## config.mk

```make
export PLATFORM = ihp-sg13g2
export DESIGN_NAME = dcount_event_monitor
export DESIGN_NICKNAME = d
export VERILOG_FILES = /design/src/rtl/dcount_pkg.sv /design/src/rtl/dcount_edge_detect.sv /design/src/rtl/dcount_event_monitor.sv
export SDC_FILE = /design/constraint.sdc
export NUM_CORES = 1
export LEC_CHECK = 0
export BUFFER_PORTS_ARGS = -buffer_cell sg13g2_buf_1
export CORE_ASPECT_RATIO = 1.75
export CORE_UTILIZATION = 28
export CTS_BUF_LIST = sg13g2_buf_8
export DETAILED_ROUTE_END_ITERATION = 8
export PLACE_DENSITY = 0.49
export SETUP_SLACK_MARGIN = 0.05
export SYNTH_ARGS = -nofsm -noshare
export SYNTH_HDL_FRONTEND = slang
export SYNTH_SLANG_ARGS = --single-unit
```

## constraint.sdc

```tcl
create_clock -name clock -period 2.05 [get_ports clock]
set_input_delay 0.205 -clock clock [delete_from_list [all_inputs] [get_ports clock]]
set_output_delay 0.205 -clock clock [all_outputs]
set_load 0.01 [all_outputs]
```

## src/rtl/dcount_pkg.sv

```systemverilog
// dcount_pkg: shared widths and IRQ FSM state encoding for the down-counter event monitor.
package dcount_pkg;
  localparam int DCNT_WIDTH = 8;
  localparam int DCNT_EVT_W = 8;
  typedef enum logic [1:0] {
    ST_IDLE  = 2'd0,
    ST_ARMED = 2'd1,
    ST_PEND  = 2'd2
  } state_e;
endpackage

```

## src/rtl/dcount_edge_detect.sv

```systemverilog
// dcount_edge_detect: remembers the previous count and flags raw wrap and compare-arrival conditions.
module dcount_edge_detect
  import dcount_pkg::*;
#(
  parameter int WIDTH = DCNT_WIDTH
) (
  input  logic             clock,
  input  logic             reset,
  input  logic [WIDTH-1:0] count_i,
  input  logic [WIDTH-1:0] cmp_i,
  output logic             unf_o,
  output logic             match_o
);
  logic [WIDTH-1:0] prev_count_q;
  logic             prev_valid_q;
  always_ff @(posedge clock) begin
    if (reset) begin
      prev_count_q <= '0;
      prev_valid_q <= 1'b0;
    end else begin
      prev_count_q <= count_i;
      prev_valid_q <= 1'b1;
    end
  end
  // a held count never re-matches, so a cmp change onto a stalled counter is silent
  assign unf_o   = prev_valid_q && (prev_count_q == '0) && (count_i == {WIDTH{1'b1}});
  assign match_o = prev_valid_q && (count_i == cmp_i) && (count_i != prev_count_q);
endmodule

```

## src/rtl/dcount_event_monitor.sv

```systemverilog
// dcount_event_monitor: turns the sampled down-count into underflow/match pulses,
// a saturating underflow count and an acknowledged interrupt with overrun tracking.
module dcount_event_monitor
  import dcount_pkg::*;
#(
  parameter int WIDTH = DCNT_WIDTH,
  parameter int EVT_W = DCNT_EVT_W
) (
  input  logic             clock,
  input  logic             reset,
  input  logic [WIDTH-1:0] count_in,
  input  logic [WIDTH-1:0] cmp_value,
  input  logic             irq_en,
  input  logic             irq_ack,
  output logic             underflow,
  output logic             match,
  output logic [EVT_W-1:0] event_count,
  output logic             irq,
  output logic             overrun
);
  logic             unf_raw, match_raw;
  logic             underflow_q, match_q;
  logic [EVT_W-1:0] evt_q, evt_d;
  logic             overrun_q, overrun_d;
  state_e           state_q, state_d;
  dcount_edge_detect #(.WIDTH(WIDTH)) u_edge (
    .clock   (clock),
    .reset   (reset),
    .count_i (count_in),
    .cmp_i   (cmp_value),
    .unf_o   (unf_raw),
    .match_o (match_raw)
  );
  always_comb begin
    evt_d     = (underflow_q && evt_q != {EVT_W{1'b1}}) ? evt_q + EVT_W'(1) : evt_q;
    overrun_d = irq_ack ? 1'b0 : (underflow_q && state_q == ST_PEND) ? 1'b1 : overrun_q;
    state_d   = state_q;
    if (!irq_en) state_d = ST_IDLE;
    else if (state_q == ST_IDLE) state_d = ST_ARMED;
    else if (state_q == ST_ARMED) state_d = underflow_q ? ST_PEND : ST_ARMED;
    else if (state_q == ST_PEND) state_d = (irq_ack && !underflow_q) ? ST_ARMED : ST_PEND;
    else state_d = ST_IDLE;
  end
  always_ff @(posedge clock) begin
    if (reset) begin
      underflow_q <= 1'b0;
      match_q     <= 1'b0;
      evt_q       <= '0;
      overrun_q   <= 1'b0;
      state_q     <= ST_IDLE;
    end else begin
      underflow_q <= unf_raw;
      match_q     <= match_raw;
      evt_q       <= evt_d;
      overrun_q   <= overrun_d;
      state_q     <= state_d;
    end
  end
  assign underflow   = underflow_q;
  assign match       = match_q;
  assign event_count = evt_q;
  assign irq         = (state_q == ST_PEND);
  assign overrun     = overrun_q;
endmodule

```

**Word-level counts from Yosys, hierarchy flattened**

Index checks and enable logic that the tools add are counted.

- Equal/unequal tests: 6
- Div/mod/pow operators: 0
- Multiplexer cells: 6
- Shifts and indexed selects: 0
- $lt $le $gt $ge: 0
- Bitwise gates (word level): 1
- Reduce and logical (&&, ||, !) cells: 13
- Add/sub/neg operators: 1
- Multipliers: 0

Operators by type and width:

| kind | number |
|---|---|
| $add A8 B1 Y8 const B | 1 |
| $eq A8 B8 Y1 | 1 |
| $eq A8 B8 Y1 const B | 1 |
| $logic_not A8 Y1 | 1 |
| $mux W2 | 4 |
| $ne A8 B8 Y1 | 1 |
| $ne A8 B8 Y1 const B | 1 |
| $logic_and A1 B1 Y1 | 7 |
| $reduce_or A2 Y1 | 2 |
| $reduce_or A3 Y1 | 1 |
| $eq A2 B1 Y1 const B | 1 |
| $eq A2 B2 Y1 const B | 1 |
| $logic_not A2 Y1 | 1 |
| $mux W1 | 2 |
| $logic_not A1 Y1 | 1 |
| $not A1 Y1 | 1 |

- Flip-flop bits (word level): 22
- Memories: 0
- Memory bits (writable): 0
- Bits of input ports: 20
- Logic and storage cells: 35
- ROM bits: 0
- Bits in latches: 0

**Depth between registers and ports, before layout**

Gate-level depths: netlist of run 1.

- Depth in word-level cells: 6
- Mapped depth: 4

**By module**

Synthesis of run 1 repeated with hierarchy kept, for this count alone.

- Cells, all modules: 114
- Area, all modules: 2,063.0 um2

By module, submodules not included:

| module | instances | cells each | area an instance (um2) | sequential area each (um2) |
|---|---|---|---|---|
| dcount_event_monitor | 1 | 64 | 1,139.4 | 636.9 |
| dcount_edge_detect | 1 | 50 | 923.5 | 440.9 |

**Least setup slack after synthesis of run 1**

No wires, ideal clock.

- Path type: register -> register
- From: register underflow_q, in the netlist underflow
- To: register evt_q[4], in the netlist event_count[4]
- Slack: 1,134 ps
- Period minus slack after synthesis: 916 ps
- Data required time: 1,933 ps
- Stages on the path, launching flop included: 5
- Arrival time: 799 ps
- Setup time: 117 ps
- Path through: dfrbpq_1 > and3_1 > and3_1 > mux2_1 > and2_1

- Word-level cells in the longest chain between the ends: 1

Ends and longest elaborated chain:

| element | RTL line | source |
|---|---|---|
| start: declaration | dcount_event_monitor.sv:22 | `logic underflow_q, match_q;` |
| start signal: assignment | dcount_event_monitor.sv:52 | `underflow_q <= unf_raw;` |
| $logic_and A1 B1 Y1 | dcount_event_monitor.sv:35 | `evt_d = (underflow_q && evt_q != {EVT_W{1'b1}}) ? evt_q + EVT_W'(1) : evt_q;` |
| end signal: assignment | dcount_event_monitor.sv:54 | `evt_q <= evt_d;` |
| end: declaration | dcount_event_monitor.sv:23 | `logic [EVT_W-1:0] evt_q, evt_d;` |

No other way between the ends.
A chain may end at the register's enable or synchronous reset.

**Final worst setup path of run 1**

- From: register evt_q[1], in the netlist event_count[1]
- To: register evt_q[4], in the netlist event_count[4]

- Word-level cells in the longest chain between the ends: 2
- Elaborated cells on any way between the ends: 3
- Classes of those cells: add/sub: 1; eq/ne: 1; reduce/logical: 1

Ends and longest elaborated chain:

| element |
|---|
| branches (longest 2 deep; another with $add A8 B1 Y8) |

Several ways; the timed one is not identified.

==> results of run 1 <==
-- cell type report --
type,instances,area [µm²]
clock inverters,2,10.89
fillers,480,4420
multi-input cells,81,887.2
tie cells,22,159.7
inverters,6,32.66
flip-flops and latches,22,1078
repair buffers,33,239.5
clock buffers,5,117.9
-- metal layers --
metal / vias to the layer above / GRT usage [%] / part of all wire, %
Metal3: 3 / 5.680 / 42
Metal5: - / 0 / 0
Metal2: 374 / 10.50 / 58
Metal4: 0 / 0 / 0.35
Metal1: 497 / - / -
-- flip-flops by register name (all words and copies together), names as in the netlist --
name / count
overrun: 1
match: 1
event_count: 8
state_q: 2
u_edge.prev_valid_q: 1
u_edge.prev_count_q: 8
underflow: 1
-- worst register-to-register path, stage delays in order (launching register included) --
cell	delay [ns]
dfrbpq_1	0.22
and3_1	0.17
and3_1	0.18
mux2_1	0.18
and2_1	0.07
-- layout by cell type (no fill, tap or decap), types with 5 or more instances in the layout --
master | netlist | final
buf_8 | 0 | 5
a21oi_1 | 8 | 8
nand4_1 | 5 | 5
xor2_1 | 5 | 5
xnor2_1 | 12 | 12
o21ai_1 | 5 | 5
nor2_1 | 7 | 7
buf_1 | 1 | 33
inv_1 | 6 | 8
nor2b_1 | 9 | 9
dfrbpq_1 | 22 | 22
tiehi | 1 | 22
-- per-stage QoR --
stage	hold WS (ns)	instances	util, %
floorplan	0.2629	132	-
CTS	0.1908	171	36.36
global route	0.2083	171	36.36
finish	0.1985	171	36.36
global placement	0.2737	164	34.51
detailed placement	0.2874	164	34.51
-- report_power, final --
group,switching (mW),total [mW],internal [mW]
Clock,0.111,0.294,0.183
Sequential,0.00398,0.594,0.590
Combinational,0.0271,0.0499,0.0227
Total,0.142,0.938,0.795
-- cell families (layout without fill, tap and decap cells) --
family / count (synthesis) / after routing / synth area share, %
AND/OR/NAND/NOR: 49 / 49 / 24.17
flip-flops: 22 / 22 / 53.56
XOR/XNOR: 17 / 17 / 12.26
AO/OA/AOI/OAI: 13 / 13 / 5.861
buffers and inverters: 7 / 46 / 1.984
multiplexers: 2 / 2 / 1.803
other: 1 / 22 / 0.3607
-- worst paths after layout --
kind                     to  slack (ns)  cells past startpoint
max reg2reg  event_count[4]        1.12                      4
max          event_count[4]        1.12                      4
min                 overrun        0.20                      2
min reg2reg         overrun        0.29                      2
==> run_results.csv, run 1 <==
group,metric,value,unit
synthesis,syn_area,2012,µm²
worst_setup_path,cp_num_buf_inv,0,
finish,syn2layout_area_growth,25.52,%
timing,worstMarginPinSlew,0.1746,ns
synthesis,synth_most_common_cell,"dfrbpq_1",
finish,nets,191,
cts,htreeDepth,2,
timing,drv_fanout,0,
cts,postCtsHoldBufs,0,
synthesis,synth_cells,111,
die,core,6946,µm²
worst_setup_path,crit_required,2.08,ns
power,p_leak,279.2,nW
cts,cts_buffer_depth,2,
min_path,hp-start,"irq_ack",
drt,wl_metal3,1.545,mm
cts,cts_resized,0,
drt,avgViaCountPerCell,5.111,
drt,drtIter0Drc,13,
die,die_area,14580,µm²
grt,grt-ovfl-total,0,
synthesis,ys.flop_type,"dfrbpq_1",
synthesis,netlist_top_cells_count,"22 x dfrbpq_1, 12 x xnor2_1, 9 x nor2b_1",
synthesis,synth.distinct_cells,23,
drt,wl_per_cell,21.64,µm
timing,period_share,45.28,%
grt,grt_start_max_net_pins,9,
grt,antenna_found_initial,0,
timing,skew,0.001779,ns
cts,clk_latency,0.14,ns
worst_setup_path,slowest_delay,0.22,ns
grt,grt_pass1_wl,5.961,mm
worst_setup_path,cp_slowest_cell,"dfrbpq_1",
cts,numCtsBuffers,5,
worst_setup_path,end_kind,"register",
worst_setup_path,crit_arrival,0.96,ns
timing,fin_crit,0.9282,ns
die,taps,0,
worst_setup_path,crit_family,"simple AND/OR/NAND/NOR gates",
grt,grt_use_total,3.923,%
timing,final-hold-violation-count,0,
min_path,hold_class,"primary input to register",
cts,clkSlewWorstSetupHoldPaths,0.03,ns
timing,setup_viol,0,
synthesis,netlist.top_cell.by_area,"dfrbpq_1",
run_status,status,"complete, no violations",
worst_setup_path,cp-start-kind,"register",
power,ir_drop,10630,µV
worst_setup_path,critical_path_class,"register to register",
power,p_per_area,371.2,nW/µm²
placement,post-place-ws,0.9879,ns
synthesis,synth_top_cell_area_share,53.56,%
worst_setup_path,r2r-start,"event_count[1]",
timing,tns,0,ns
placement,post_dp_cell_area,2397,µm²
die,io_pins,32,
timing,timing.fmax,1077,MHz
worst_setup_path,crit_top_cell,"and3_1",
cts,tritoncts,"built",
grt,grt_pass1_vias,945,
timing,max_slew_margin,93.04,%
placement,portBuffers,31,
finish,fin_area,2526,µm²
cts,postCtsSetupBuffers,0,
finish,drive_gt1_share,3.509,%
drt,detail_route.first_pass.iterations,4,
synthesis,synth_area_per_cell,18.13,µm²
worst_setup_path,startpoint,"event_count[1]",
drt,route.detailed.drc,0,
placement,place_congestion,0.4874,
drt,drt-total-wl,3.700,mm
drt,dr_wl_metal4,13,µm
drt,vias,874,
synthesis,synthTopCellsByArea,"dfrbpq_1 54%, xnor2_1 8.7%, nor2b_1 4.1%",
die,die-width,99.08,µm
timing,fin_ws,1.122,ns
drt,wirelength_metal2,2.141,mm
synthesis,synth-seq-cells,22,
die,chipHeight,147.1,µm
drt,drt.antenna.violating_nets,0,
placement,dpl.hpwl,3.055,mm
worst_setup_path,path_cells,"and3_1 -> and3_1 -> mux2_1 -> and2_1",
worst_setup_path,cp_max_fo,5,
finish,antennaDiodeCount,0,
synthesis,seq_area_frac_synth,53.56,%
cts,cts.sinks,22,
synthesis,ys_warn_count,1,
power,finalPower,937.6,µW
die,floorplan.initialDensity,28.97,%
timing,rsz0062_at_grt,"no",
die,row_count,29,
cts,cts-root-buf,"buf_8",
run,max-cap-violations,0,
timing,maxSlewViolCount,0,
Power figures use the tool's default switching activity.
==> run 2: changes to the inputs <==
==> constraint.sdc (replaced) <==
create_clock -name clock -period 0.94 [get_ports clock]
set_input_delay 0.094 -clock clock [delete_from_list [all_inputs] [get_ports clock]]
set_output_delay 0.094 -clock clock [all_outputs]
set_load 0.01 [all_outputs]
==> run 2 against run 1 <==
Setup slack got worse by 1.0 ns; non-clock buffer count rose by 9; largest power group unchanged; utilization rose by 1.4 points.
==> run_results.csv, run 2 (synthesis gave the netlist of run 1 again) <==
group,metric,value,unit
worst_setup_path,crit_required,0.97,ns
cts,cts.sinks,22,
timing,tns,0,ns
drt,detail_route.first_pass.iterations,4,
cts,clk_latency,0.14,ns
timing,drv_fanout,0,
drt,drtIter0Drc,57,
worst_setup_path,r2r_cells,4,
die,die-width,99.08,µm
worst_setup_path,cp-start-kind,"register",
drt,avgViaCountPerCell,4.939,
worst_setup_path,cp_max_fo,4,
worst_setup_path,crit_arrival,0.87,ns
placement,placed_cells,172,
grt,grt_pass1_vias,893,
grt,grt-ovfl-total,0,
timing,rsz0062_at_grt,"no",
finish,drive_gt1_share,8.287,%
finish,nets,200,
min_path,min_path_cells,2,
grt,grt_use_total,4.010,%
die,taps,0,
cts,numCtsBuffers,5,
timing,fin_crit,0.8447,ns
drt,vias,894,
finish,antennaDiodeCount,0,
die,die_area,14580,µm²
die,io_pins,32,
placement,dpl.hpwl,3.181,mm
drt,route.detailed.drc,0,
timing,fin_worst_hold_slack,0.08686,ns
timing,final-hold-violation-count,0,
finish,fin_cells,181,
cts,htreeDepth,2,
drt,drt-total-wl,3.819,mm
cts,postCtsHoldBufs,0,
drt,drt.antenna.violating_nets,0,
run_status,status,"complete, no violations",
timing,timing.fmax,1184,MHz
drt,wl_per_cell,21.10,µm
placement,portBuffers,31,
worst_setup_path,path_cells,"and3_1 -> and3_2 -> mux2_1 -> and2_1",
finish,syn2layout_area_growth,30.39,%
cts,cts-root-buf,"buf_8",
power,p_per_area,782.1,nW/µm²
die,row_count,29,
worst_setup_path,slowest_delay,0.19,ns
run,max-cap-violations,0,
cts,cts_buffer_depth,2,
timing,skew,0.001232,ns
min_path,hold_class,"primary input to register",
timing,max_slew_margin,93.02,%
power,p_leak,277.9,nW
finish,final_cell_mix,"42 x buf_1, 22 x tiehi, 17 x dfrbpq_1, 12 x xnor2_1",
worst_setup_path,cp_slowest_cell,"dfrbpq_2",
finish,mostFrequentLayoutCell,"buf_1",
die,core,6946,µm²
timing,maxSlewViolCount,0,
placement,place_congestion,0.4830,
die,chipHeight,147.1,µm
timing,worstMarginPinSlew,0.1750,ns
grt,antenna_found_initial,0,
min_path,hp-start,"irq_ack",
worst_setup_path,end_kind,"register",
cts,clkSlewWorstSetupHoldPaths,0.03,ns
die,floorplan.initialDensity,28.97,%
timing,period_share,89.86,%
worst_setup_path,r2r-start,"event_count[0]",
grt,grt_start_max_net_pins,9,
worst_setup_path,startpoint,"event_count[0]",
finish,num-fill-cells,462,
timing,setup_viol,0,
worst_setup_path,critical_path_class,"register to register",
power,ir_drop,8623,µV
cts,tritoncts,"built",
grt,grt_pass1_wl,5.983,mm
==> run 2: routing by layer <==
| metal | share of wire [%] | wire [µm] | track usage (%) |
|---|---|---|---|
| Metal2 | 58 | 2196 | 10.99 |
| Metal5 | 0 | 0 | 0 |
| Metal4 | 2.0 | 77 | 0 |
| Metal3 | 40 | 1544 | 5.603 |
==> run 2: final timing paths <==
path / slack (ns) / end
worst max register to register: 0.1 / event_count[4]
worst min-delay path: 0.09 / overrun
worst max-delay path: 0.1 / event_count[4]
worst min register to register: 0.28 / overrun
==> run 2: cell type report <==
class | count | area (µm²) | area share (%)
Tie cell | 22 | 159.7 | 6.086
Clock inverter | 3 | 16.33 | 0.6224
Inverter | 6 | 32.66 | 1.245
Multi-Input combinational cell | 81 | 905.4 | 34.51
Sequential cell | 22 | 1087 | 41.42
Clock buffer | 5 | 117.9 | 4.495
Timing Repair Buffer | 42 | 304.8 | 11.62
==> run 2: timing repair <==
action / in CTS / in global routing
gates resized for setup: 0 / 8
endpoints found under the setup margin: 0 / 4
setup buffers: 0 / 1
==> run 2: per-stage QoR <==
step | instance area (µm²) | utilization (%) | setup slack (ns) | total power, mW
after floorplan | 2166 | - | 0.06689 | 1.369
after global placement | 2457 | 35.37 | 0.03973 | 1.417
after detailed placement | 2457 | 35.37 | 0.01657 | 1.418
after CTS | 2591 | 37.30 | 0.05822 | 2.072
after global routing | 2624 | 37.77 | 0.05239 | 2.130
final | 2624 | 37.77 | 0.09532 | 2.052
==> run 2: critical path: cells and delay by family (launching register included) <==
family	cells	cell delay [ns]
DFF	1	0.19
muxes	1	0.16
and+or+nand+nor	3	0.38
==> run 2: report_power, final <==
group          switching [mW]  total (mW)  internal (mW)
combinational          0.0596       0.111         0.0514
sequential            0.00867        1.30           1.29
clock                   0.243       0.645          0.402
total                   0.311        2.05           1.74
==> run 3: changes to the inputs <==
--- a/config.mk
+++ b/config.mk
@@ -6,11 +6,10 @@
 export NUM_CORES = 1
 export LEC_CHECK = 0
 export BUFFER_PORTS_ARGS = -buffer_cell sg13g2_buf_1
-export CORE_ASPECT_RATIO = 1.75
-export CORE_UTILIZATION = 28
+export CORE_UTILIZATION = 45
 export CTS_BUF_LIST = sg13g2_buf_8
 export DETAILED_ROUTE_END_ITERATION = 8
-export PLACE_DENSITY = 0.49
+export PLACE_DENSITY = 0.71
 export SETUP_SLACK_MARGIN = 0.05
 export SYNTH_ARGS = -nofsm -noshare
 export SYNTH_HDL_FRONTEND = slang
==> constraint.sdc (replaced) <==
create_clock -name clock -period 0.8 [get_ports clock]
set_input_delay 0.08 -clock clock [delete_from_list [all_inputs] [get_ports clock]]
set_output_delay 0.08 -clock clock [all_outputs]
set_load 0.01 [all_outputs]
==> run 3 against run 2 <==
The run now ends with setup timing unresolved; combinational power is 27% higher; clock skew hardly changed; count of clock-buffer cells in the layout stayed put; register-to-register slack worse by 0.13 ns; sequential cell count stayed put; clock power is 16% higher; largest power group unchanged.
==> run_results.csv, run 3 (synthesis gave the netlist of run 1 again) <==
group,metric,value,unit
die,row_count,17,
finish,regArea,1096,µm²
worst_setup_path,cp_max_fo,4,
worst_setup_path,crit_family,"simple AND/OR/NAND/NOR gates",
die,die_area,10380,µm²
finish,antennaDiodeCount,0,
drt,wirelength_metal2,2.193,mm
worst_setup_path,cp-start-kind,"register",
timing,setup_viol,2,
drt,route.detailed.drc,0,
drt,routed.top_layer,"Metal4",
drt,vias,1004,
grt,grt-ovfl-total,0,
finish,nets,216,
drt,wl_metal3,1.708,mm
timing,timing.fmax,1202,MHz
grt,grt_use_total,5.599,%
cts,numCtsBuffers,5,
die,taps,0,
worst_setup_path,crit_required,0.83,ns
timing,drv_fanout,0,
grt,grt_pass1_wl,6.285,mm
finish,fin_area,2821,µm²
finish,syn2layout_area_growth,40.22,%
finish,multiInputGateArea,961.6,µm²
grt,grt_start_max_net_pins,9,
drt,drt-total-wl,3.943,mm
finish,num-fill-cells,222,
worst_setup_path,slowest_delay,0.20,ns
timing,skew,0.001501,ns
drt,wl_per_cell,20.12,µm
die,chipHeight,101.9,µm
die,die-width,101.9,µm
placement,portBuffers,31,
run_status,status,"complete, but fails checks",
die,io_pins,32,
run_status,violations,"setup timing",
grt,antenna_found_initial,0,
timing,worstMarginPinSlew,0.1557,ns
timing,final-hold-violation-count,0,
drt,detail_route.first_pass.iterations,3,
run,max-cap-violations,0,
timing,fin_ws,-0.03226,ns
cts,cts-root-buf,"buf_8",
power,ir_drop,17100,µV
timing,max_slew_margin,93.79,%
cts,clkSlewWorstSetupHoldPaths,0.03,ns
finish,drive_gt1_share,16.33,%
finish,mostFrequentLayoutCell,"buf_1",
drt,dr_wl_metal4,40,µm
worst_setup_path,end_kind,"register",
die,floorplan.initialDensity,47.27,%
timing,maxSlewViolCount,0,
cts,postCtsHoldBufs,0,
timing,period_share,104.0,%
cts,tritoncts,"built",
die,core,4257,µm²
cts,cts.sinks,22,
placement,dpl.hpwl,3.065,mm
power,p_leak,102.9,nW
drt,drtIter0Drc,49,
worst_setup_path,crit_arrival,0.86,ns
worst_setup_path,cp_slowest_cell,"dfrbpq_2",
grt,grt_pass1_vias,1053,
timing,fin_worst_hold_slack,0.07147,ns
timing,rsz0062_at_grt,"yes",
drt,avgViaCountPerCell,5.122,
placement,place_congestion,0.5383,
worst_setup_path,path_cells,"and3_1 -> and3_2 -> mux2_1 -> and2_1",
cts,cts_buffer_depth,2,
placement,post_dp_cell_area,2556,µm²
timing,fin_crit,0.8323,ns
cts,clk_latency,0.14,ns
min_path,hold_class,"primary input to register",
worst_setup_path,cp_num_buf_inv,0,
worst_setup_path,critical_path_class,"register to register",
power,p_per_area,856.0,nW/µm²
finish,final_cell_mix,"54 x buf_1, 22 x tiehi, 12 x xnor2_1, 12 x dfrbpq_1, 10 x dfrbpq_2",
cts,htreeDepth,2,
power,finalPower,2.415,mW
drt,drt.antenna.violating_nets,0,
[run 3: changes by cell type in the layout (fill, tap and decap cells not counted), moves of 2 or more]
cell	delta
dfrbpq_1	-5
nor4_1	-2
buf_2	+3
a21oi_2	+2
dfrbpq_2	+5
buf_1	+12
nor3_1	-2
nor4_2	+2
nor3_2	+2
a21oi_1	-2
[run 3: worst register-to-register path: cells and delay by family (launching register included)]
| family | cells | stage delay (ns) |
|---|---|---|
| AND/OR/NAND/NOR | 3 | 0.36 |
| multiplexers | 1 | 0.17 |
| flip-flops | 1 | 0.20 |
[run 3: timing repair]
action / CTS / global route
setup buffers: 1 / 5
endpoints found under the setup margin: 8 / 12
gates resized for setup: 7 / 9
pin swaps: 10 / 13
[run 3: path summary, 6_finish.rpt]
path	from	endpoint	slack (ns)	depth (start not counted)
max	event_count[0]	event_count[4]	-0.03	4
min	irq_ack	overrun	0.07	2
max reg2reg	event_count[0]	event_count[4]	-0.03	4
min reg2reg	overrun	overrun	0.29	2
[run 3: per-stage QoR]
step | setup WS (ns) | setup TNS, ns | util, % | cells
after floorplan | -0.06268 | -0.09056 | - | 132
after global placement | -0.02200 | -0.03927 | 60.06 | 183
after detailed placement | -0.05209 | -0.09047 | 60.06 | 183
after CTS | -0.02367 | -0.02584 | 64.32 | 191
after global routing | -0.07063 | -0.3045 | 66.28 | 196
final | -0.03226 | -0.04767 | 66.28 | 196
[run 3: metal layers]
| layer | global-route usage, % | up-vias |
|---|---|---|
| Metal1 | - | 547 |
| Metal3 | 8.976 | 6 |
| Metal5 | 0 | - |
| Metal4 | 0 | 0 |
| Metal2 | 14.10 | 451 |
[run 3: layout make-up]
cell class,instances,share of cell area [%]
multi-input combinational,81,34.08
timing repair buffer,58,15.69
inverter,6,1.158
clock inverter,2,0.3859
tie,22,5.659
clock buffer,5,4.180
sequential,22,38.84
[run 3: where the power goes]
part | internal (mW) | switching [mW]
clock | 0.468 | 0.280
sequential | 1.52 | 0.0115
combinational | 0.0665 | 0.0742
